## src/rtl/fb_pkg.sv

```systemverilog
// Shared definitions for the frame-buffer index manager: buffer roles,
// index width, default address map and the registered index state.
package fb_pkg;

  // Width of a buffer index; enough for up to four buffers.
  localparam int IDX_W = 2;

  // Role encoding of a single frame buffer.
  localparam logic [1:0] ROLE_FREE    = 2'd0;
  localparam logic [1:0] ROLE_WRITING = 2'd1;
  localparam logic [1:0] ROLE_READY   = 2'd2;
  localparam logic [1:0] ROLE_READING = 2'd3;

  // Default DDR placement of the buffer ring.
  localparam logic [31:0] DEF_BASE_ADDR    = 32'h1000_0000;
  localparam logic [31:0] DEF_FRAME_STRIDE = 32'h0004_0000;

  // Complete ownership state: who writes, who reads, and the optional
  // completed-but-unread frame. wr_valid=0 means the writer is stalled.
  typedef struct packed {
    logic [IDX_W-1:0] wr_idx;
    logic [IDX_W-1:0] rd_idx;
    logic [IDX_W-1:0] rdy_idx;
    logic             rdy_valid;
    logic             wr_valid;
  } fb_state_t;

endpackage

```

## src/rtl/fb_edge_detect.sv

```systemverilog
// Single-bit rising-edge detector. History resets to 1 so a level that is
// already high when reset releases is not mistaken for a new edge.
module fb_edge_detect (
  input  logic clk,
  input  logic rst_n,
  input  logic din,
  output logic rise
);

  logic prev;

  // Remember last cycle's input level.
  always_ff @(posedge clk or negedge rst_n) begin
    if (!rst_n) begin
      prev <= 1'b1;
    end else begin
      prev <= din;
    end
  end

  assign rise = din & ~prev;

endmodule

```

## src/rtl/frame_buffer_manager.sv

```systemverilog
// N-buffer (2..4) frame-buffer index manager. Tracks which DDR buffer the
// AXI writer fills and which one the reader scans out, swapping only at
// display frame start. All outputs are registered: an input edge seen in
// cycle n is reflected on the outputs in cycle n+1.
module frame_buffer_manager
  import fb_pkg::*;
#(
  parameter int                NUM_BUFS     = 3,
  parameter int                ADDR_W       = 32,
  parameter logic [ADDR_W-1:0] BASE_ADDR    = ADDR_W'(DEF_BASE_ADDR),
  parameter logic [ADDR_W-1:0] FRAME_STRIDE = ADDR_W'(DEF_FRAME_STRIDE),
  parameter bit                HOLD_MODE    = 1'b0,
  parameter int                CNT_W        = 16
) (
  input  logic              clk_100Mhz,
  input  logic              sys_rst_n,
  input  logic              wr_frame_done,
  input  logic              rd_frame_start,
  output logic [ADDR_W-1:0] wr_base_addr,
  output logic [ADDR_W-1:0] rd_base_addr,
  output logic [1:0]        wr_buf_idx,
  output logic [1:0]        rd_buf_idx,
  output logic              wr_buf_valid,
  output logic              swap_pulse,
  output logic [CNT_W-1:0]  frames_written,
  output logic [CNT_W-1:0]  frames_dropped,
  output logic [CNT_W-1:0]  frames_repeat
);

  if (NUM_BUFS < 2 || NUM_BUFS > 4) begin : g_bad_num_bufs
    $error("frame_buffer_manager: NUM_BUFS must be in 2..4");
  end

  localparam fb_state_t RST_STATE = '{
    wr_idx:    '0,
    rd_idx:    IDX_W'(NUM_BUFS - 1),
    rdy_idx:   '0,
    rdy_valid: 1'b0,
    wr_valid:  1'b1
  };

  // Byte address of a buffer; wraps silently in ADDR_W bits.
  function automatic logic [ADDR_W-1:0] idx_addr(input logic [IDX_W-1:0] idx);
    return BASE_ADDR + ADDR_W'(idx) * FRAME_STRIDE;
  endfunction

  // Lowest buffer index not in use by a, b, or (when c_v) c.
  // Result is {found, index}.
  function automatic logic [IDX_W:0] pick_free(input logic [IDX_W-1:0] a,
                                               input logic [IDX_W-1:0] b,
                                               input logic [IDX_W-1:0] c,
                                               input logic             c_v);
    logic [IDX_W:0] res;
    res = '0;
    for (int i = NUM_BUFS - 1; i >= 0; i--) begin
      if ((IDX_W'(i) != a) && (IDX_W'(i) != b) && !(c_v && (IDX_W'(i) == c))) begin
        res = {1'b1, IDX_W'(i)};
      end
    end
    return res;
  endfunction

  logic wr_ev;
  logic rd_ev;

  fb_edge_detect u_wr_edge (
    .clk   (clk_100Mhz),
    .rst_n (sys_rst_n),
    .din   (wr_frame_done),
    .rise  (wr_ev)
  );

  fb_edge_detect u_rd_edge (
    .clk   (clk_100Mhz),
    .rst_n (sys_rst_n),
    .din   (rd_frame_start),
    .rise  (rd_ev)
  );

  fb_state_t        st;
  fb_state_t        nx;
  logic             nx_swap;
  logic [CNT_W-1:0] nx_written;
  logic [CNT_W-1:0] nx_dropped;
  logic [CNT_W-1:0] nx_repeat;
  logic [IDX_W:0]   free_pick;

  // Next state: apply the writer completion first, then the reader frame
  // start on that result, so a simultaneous pair hands the fresh frame over.
  always_comb begin
    nx         = st;
    nx_swap    = 1'b0;
    nx_written = frames_written;
    nx_dropped = frames_dropped;
    nx_repeat  = frames_repeat;
    // The old READY buffer is excluded here: it is only a fallback (reclaim).
    free_pick  = pick_free(st.wr_idx, st.rd_idx, st.rdy_idx, st.rdy_valid);

    if (wr_ev) begin
      if (st.wr_valid) begin
        nx_written   = frames_written + CNT_W'(1);
        if (st.rdy_valid) begin
          nx_dropped = frames_dropped + CNT_W'(1);
        end
        nx.rdy_idx   = st.wr_idx;
        nx.rdy_valid = 1'b1;
        if (free_pick[IDX_W]) begin
          nx.wr_idx  = free_pick[IDX_W-1:0];
        end else if (!HOLD_MODE && st.rdy_valid) begin
          nx.wr_idx  = st.rdy_idx;
        end else begin
          nx.wr_valid = 1'b0;
        end
      end else begin
        nx_dropped = frames_dropped + CNT_W'(1);
      end
    end

    if (rd_ev) begin
      if (nx.rdy_valid) begin
        if (!nx.wr_valid) begin
          nx.wr_idx   = nx.rd_idx;
          nx.wr_valid = 1'b1;
        end
        nx.rd_idx    = nx.rdy_idx;
        nx.rdy_valid = 1'b0;
        nx_swap      = 1'b1;
      end else begin
        nx_repeat = frames_repeat + CNT_W'(1);
      end
    end
  end

  // Register bank: ownership state, pulse, counters and base addresses.
  always_ff @(posedge clk_100Mhz or negedge sys_rst_n) begin
    if (!sys_rst_n) begin
      st             <= RST_STATE;
      swap_pulse     <= 1'b0;
      frames_written <= '0;
      frames_dropped <= '0;
      frames_repeat  <= '0;
      wr_base_addr   <= idx_addr(RST_STATE.wr_idx);
      rd_base_addr   <= idx_addr(RST_STATE.rd_idx);
    end else begin
      st             <= nx;
      swap_pulse     <= nx_swap;
      frames_written <= nx_written;
      frames_dropped <= nx_dropped;
      frames_repeat  <= nx_repeat;
      wr_base_addr   <= idx_addr(nx.wr_idx);
      rd_base_addr   <= idx_addr(nx.rd_idx);
    end
  end

  assign wr_buf_idx   = st.wr_idx;
  assign rd_buf_idx   = st.rd_idx;
  assign wr_buf_valid = st.wr_valid;

endmodule

```

## config.mk

```make
export PLATFORM = asap7
export DESIGN_NAME = frame_buffer_manager
export DESIGN_NICKNAME = d
export VERILOG_FILES = /design/src/rtl/fb_pkg.sv /design/src/rtl/fb_edge_detect.sv /design/src/rtl/frame_buffer_manager.sv
export SDC_FILE = /design/constraint.sdc
export NUM_CORES = 1
export LEC_CHECK = 0
export BUFFER_PORTS_ARGS = -buffer_cell BUFx2_ASAP7_75t_R
export CORE_MARGIN = 1
export CORE_UTILIZATION = 28
export CORNER = BC
export CTS_CLUSTER_DIAMETER = 8
export DETAILED_ROUTE_END_ITERATION = 10
export PLACE_DENSITY_LB_ADDON = 0.05
export SYNTH_ARGS = -nofsm -noshare
export SYNTH_HDL_FRONTEND = slang
export SYNTH_SLANG_ARGS = --single-unit
```

## constraint.sdc

```tcl
# times in ps, capacitances in fF
create_clock -name clk_100Mhz -period 300 [get_ports clk_100Mhz]
set_input_delay 15 -clock clk_100Mhz [delete_from_list [all_inputs] [get_ports clk_100Mhz]]
set_output_delay 15 -clock clk_100Mhz [all_outputs]
set_load 0.5 [all_outputs]
```

# Word-level counts from Yosys, hierarchy flattened
# Index checks and enable logic that the tools add are counted.
[classes]
add_sub_neg = 5
n_eq_ne = 7
muxes = 20
n_bitwise = 5
n_reduce_logical = 18
[ops]
columns = ["cell", "count"]
rows = [
  ["adder 29 x 20 -> 30 bit, first input constant", 2],
  ["adder 16 x 1 -> 16 bit, second input constant", 3],
  ["two-way mux 16 bit", 2],
  ["two-way mux 4 bit", 4],
  ["two-way mux 2 bit", 6],
  ["logical AND 1 bit", 9],
  ["two-way mux 3 bit", 3],
  ["AND reduction 2 bit", 3],
  ["two-way mux 1 bit", 5],
  ["inequality test 1 x 2 -> 1 bit, first input constant", 2],
  ["inequality test 2 bit, first input constant", 2],
  ["nonzero test 2 bit", 2],
  ["zero test 1 bit", 3],
  ["NOT 1 bit", 3],
  ["AND 1 bit", 2],
  ["equality test 1 x 2 -> 1 bit, first input constant", 1],
  ["equality test 2 bit, first input constant", 1],
  ["zero test 2 bit", 1],
  ["inequality test 2 x 1 -> 1 bit, second input constant", 1],
]
[word_totals]
regBits = 119
inputBits = 4
output_inout_bits = 118
wordCells = 68

# Depth between registers and ports, before layout
[logic_depth]
depth_word = 14
mapped_depth = 6
depth_no_buf = 5

# Cells and area by module
# Synthesis repeated with hierarchy kept, for this count alone.
[unflattened]
hier_cells = 337
hier_area_um2 = 47.516
[modules_own_cells]
columns = ["mod", "n_inst", "cells_each", "area_each_um2", "seq_area_each_um2"]
rows = [
  ["frame_buffer_manager", 1, 331, 46.379, 21.608],
  ["fb_edge_detect", 2, 3, 0.569, 0.379],
]

# Worst setup path before layout
# OpenSTA, ideal clock, no wires.
[synth_timing]
kind = "reg-to-reg"
from = "reg frames_written[3]"
to = "reg frames_written[10]"
setup_ps = 14.7
arrival_ps = 197.7
required_ps = 285.3
setup_slack_ps = 87.6
path_stages_with_launch = 6
n_path_buf = 0
synth_period_minus_slack_ps = 212.4
path_cell_list = "DFFASRHQNx1 OR5x1 OR4x1 OR3x1 OR3x1 XNOR2x2"
[synth_via]
elab_chain_cells = 1
[synth_lines]
columns = ["item", "line", "text"]
rows = [
  ["start, declared", "frame_buffer_manager.sv:25", "output logic [CNT_W-1:0] frames_written,"],
  ["start signal, assigned", "frame_buffer_manager.sv:147", "frames_written <= nx_written;"],
  ["adder 16 x 1 -> 16 bit", "frame_buffer_manager.sv:101", "nx_written = frames_written + CNT_W'(1);"],
]
# Every way passes these cells.
# A chain may end at the register's enable or synchronous reset.

# Worst setup path after layout
[layout_timing]
from = "reg frames_written[0]"
to = "reg frames_written[10]"
# The elaborated chain is that of the path after synthesis.

==> summary.txt <==
status - complete, no violations
Crit. End Element - register
Syn Area/Cell - 0.142 sq um
Hold WS - 7.30 ps
hpwl dp - 697 microns
final worst-path cycle share - 74.9%
antenna cells - 0
Mapped Area - 46.8 sq um
setup bufs post-CTS - 0
Ports - 122
Yosys cell types - 30
first-pass GRT wire length - 1410 microns
Sink Count - 59
Hold Path Class - in2reg
die width - 14.9 microns
share of cells above drive strength 1 - 33.3%
Final Hold Fails - 0
CP cell instances - OR5x1, OR4x1, OR3x1, OR3x1, XNOR2x2
clock buffer count from CTS - 9
post-route ant nets - 0
max cap viols - 0
CP max stage cell - DFFASRHQNx1
die area - 223 sq um
Most used DFF post-synth - DFFASRHQNx1
Largest stage delay, worst path - 54 ps
WL per Instance - 1.62 microns
synth warn - 1
M2 WL - 379 microns
nets@finish - 463
leak pwr - 27.3 nW
core area - 164 sq um
H-tree levels - 3
critical path peak fanout - 6
Placed Cells - 533
Rel. slew slack - 61.1%
Die H - 14.9 microns
required time of the critical path - 332 ps
grt total ovfl - 0
Clock Tree Buf Depth - 2
Slew @ Worst Pin - 125 ps
num rows - 47
DR vias - 2934
Filler cells - 866
Port Buffers - 61
startpoint types - register
CTS tree - built
f_max - 4.45 GHz
DR iter-0 viols - 26
GP Congestion - 0.524
critical path type - reg2reg
Util after Layout - 34.5%
Top cell by count, worst path - OR3x1
Synth Register Bits - 59
drt first pass iters - 2
Clock Latency Late Sink - 46 ps
DR WL M4 - 63 microns
Clock Tree Root - BUFx4
M3 Wirelength - 387 microns
Avg Vias per Cell - 5.27
DR DRC count - 0
power per cell area - 15800 nW/um^2
Post-Synthesis Cells - 330
Layout Skew - 2.56 ps
final cell count without fillers - 557
clk slew on worst S/H paths - 14 ps
Slew Viols, Final - 0
fin crit period - 225 ps
final setup fails - 0
Pwr Total - 0.895 mW
Layout area overhead - 20.7%
Async SR Flop Fraction - 100%
Worst VDD drop - 2.69 mV
GR Util All Layers - 5.06%
unrepaired setup endpoints after global routing - no
Initial Util - 28.6%
setup TNS - 0 ps
DRT Wirelength - 904 microns
pin count of the biggest net entering global routing - 34
Critical Path AT - 257 ps
number of global-route vias before repair - 2815
Seq/Total Area, Yosys - 47.7%
[synth_stat cells, drive strengths merged, types with 2 or more instances]
cell type	n	area (sq um)
OR4	10	1.04
AO22	3	0.394
BUF	70	5.12
OA21	7	0.714
AO21	7	0.612
OR5	6	0.700
NAND2	6	0.525
OR3	21	1.85
AND2	13	1.14
AO211	2	0.467
DFFASRHQN	59	22.4
INV	58	2.55
OAI21	9	1.05
NOR2	6	0.525
AOI22	3	0.437
OR2	4	0.379
XNOR2	39	6.27
[placed cells by master (no fill, tap or decap)]
| master | synthesis | layout |
|---|---|---|
| AOI22x1 | 3 | 3 |
| XNOR2x2 | 38 | 38 |
| INVx3 | 0 | 1 |
| OR3x2 | 1 | 1 |
| AND3x1 | 1 | 1 |
| NOR3x1 | 1 | 1 |
| NAND3x1 | 1 | 1 |
| TIELOx1 | 1 | 58 |
| OR3x1 | 20 | 20 |
| XNOR2x1 | 1 | 1 |
| BUFx8 | 0 | 4 |
| OR2x2 | 3 | 3 |
| OR2x4 | 1 | 1 |
| AO22x1 | 3 | 3 |
| OAI21x1 | 9 | 9 |
| BUFx2 | 69 | 71 |
| AND2x2 | 13 | 13 |
| DFFASRHQNx1 | 59 | 59 |
| NAND2x1 | 6 | 6 |
| TIEHIx1 | 1 | 61 |
| OR4x1 | 9 | 9 |
| NOR2x1 | 6 | 6 |
| OA211x2 | 1 | 1 |
| OR4x2 | 1 | 1 |
| OA21x2 | 7 | 7 |
| INVx2 | 1 | 1 |
| AND4x1 | 1 | 1 |
| OR5x1 | 6 | 6 |
| BUFx3 | 1 | 1 |
| AO211x2 | 2 | 2 |
| BUFx4 | 0 | 9 |
| INVx1 | 57 | 57 |
| AO21x1 | 7 | 7 |
[registers in the layout, indices dropped and copies added (netlist names)]
| register | count |
|---|---|
| u_rd_edge.prev | 1 |
| wr_base_addr | 2 |
| frames_written | 16 |
| frames_repeat | 16 |
| wr_buf_valid | 1 |
| st | 3 |
| rd_buf_idx | 2 |
| swap_pulse | 1 |
| frames_dropped | 16 |
| u_wr_edge.prev | 1 |
[path summary, 6_finish.rpt]
check                           depth (start not counted)  slack, ps              start            endpoint
worst min register to register                          2         43  frames_repeat[15]   frames_repeat[15]
min in group asynchronous                               3          9          sys_rst_n   frames_repeat[10]
worst min-delay path                                    4          7      wr_frame_done      u_wr_edge.prev
max in group asynchronous                               4        221          sys_rst_n    wr_base_addr[18]
worst max register to register                          5         75  frames_written[0]  frames_written[10]
worst max-delay path                                    5         75  frames_written[0]  frames_written[10]
[critical path, delay by kind of cell, from the launching register on]
family | cells | cell delay (ps)
DFF | 1 | 54
and+or+nand+nor | 4 | 134
xor gates and xnor gates | 1 | 21
[metrics by stage]
stage | setup WS (ps) | cell area [sq um]
after CTS | 76.2 | 56.5
after global routing | 68.6 | 56.5
after detailed placement | 79.2 | 54.1
final | 75.2 | 56.5
after global placement | 81.1 | 54.1
after floorplan | 87.6 | 52.0
[cells by family after synthesis]
kind of cell	Yosys count	synth area share, %
simple gates	70	14.2
buf+inv	128	16.4
other cells	2	0.187
flops	59	47.7
compound gates	32	8.09
xor+xnor	39	13.4
[metal layers]
| layer | track usage, % | vias up | share of wire, % |
|---|---|---|---|
| M7 | 0 | - | 0 |
| M6 | 0 | 0 | 0 |
| M5 | 3.32 | 0 | 8.2 |
| M4 | 2.19 | 92 | 7.0 |
| M3 | 8.71 | 174 | 43 |
| M2 | 11.0 | 1562 | 42 |
| M1 | - | 1106 | - |
[where the power goes]
part	internal (mW)	leakage, nW	switching, mW
clock	0.137	1.39	0.108
combinational	0.158	19.3	0.126
sequential	0.307	6.62	0.0586
total	0.602	27.3	0.293
[cell type report]
| type | count | area, sq um | area share (%) |
|---|---|---|---|
| Clock inverter | 1 | 0.0729 | 0.129 |
| Sequential cell | 59 | 22.4 | 39.6 |
| Multi-Input combinational cell | 141 | 16.7 | 29.6 |
| Inverter | 58 | 2.55 | 4.51 |
| Timing Repair Buffer | 71 | 5.19 | 9.18 |
| Clock buffer | 14 | 1.69 | 2.99 |
| Tap cell | 94 | 2.74 | 4.85 |
| Tie cell | 119 | 5.21 | 9.21 |
[repair_timing]
action | CTS | global route
hold buffers | 8 | 1
resized for setup | 0 | 0
endpoints found under the hold margin | 32 | 1
(Power assumes the default switching activity.)
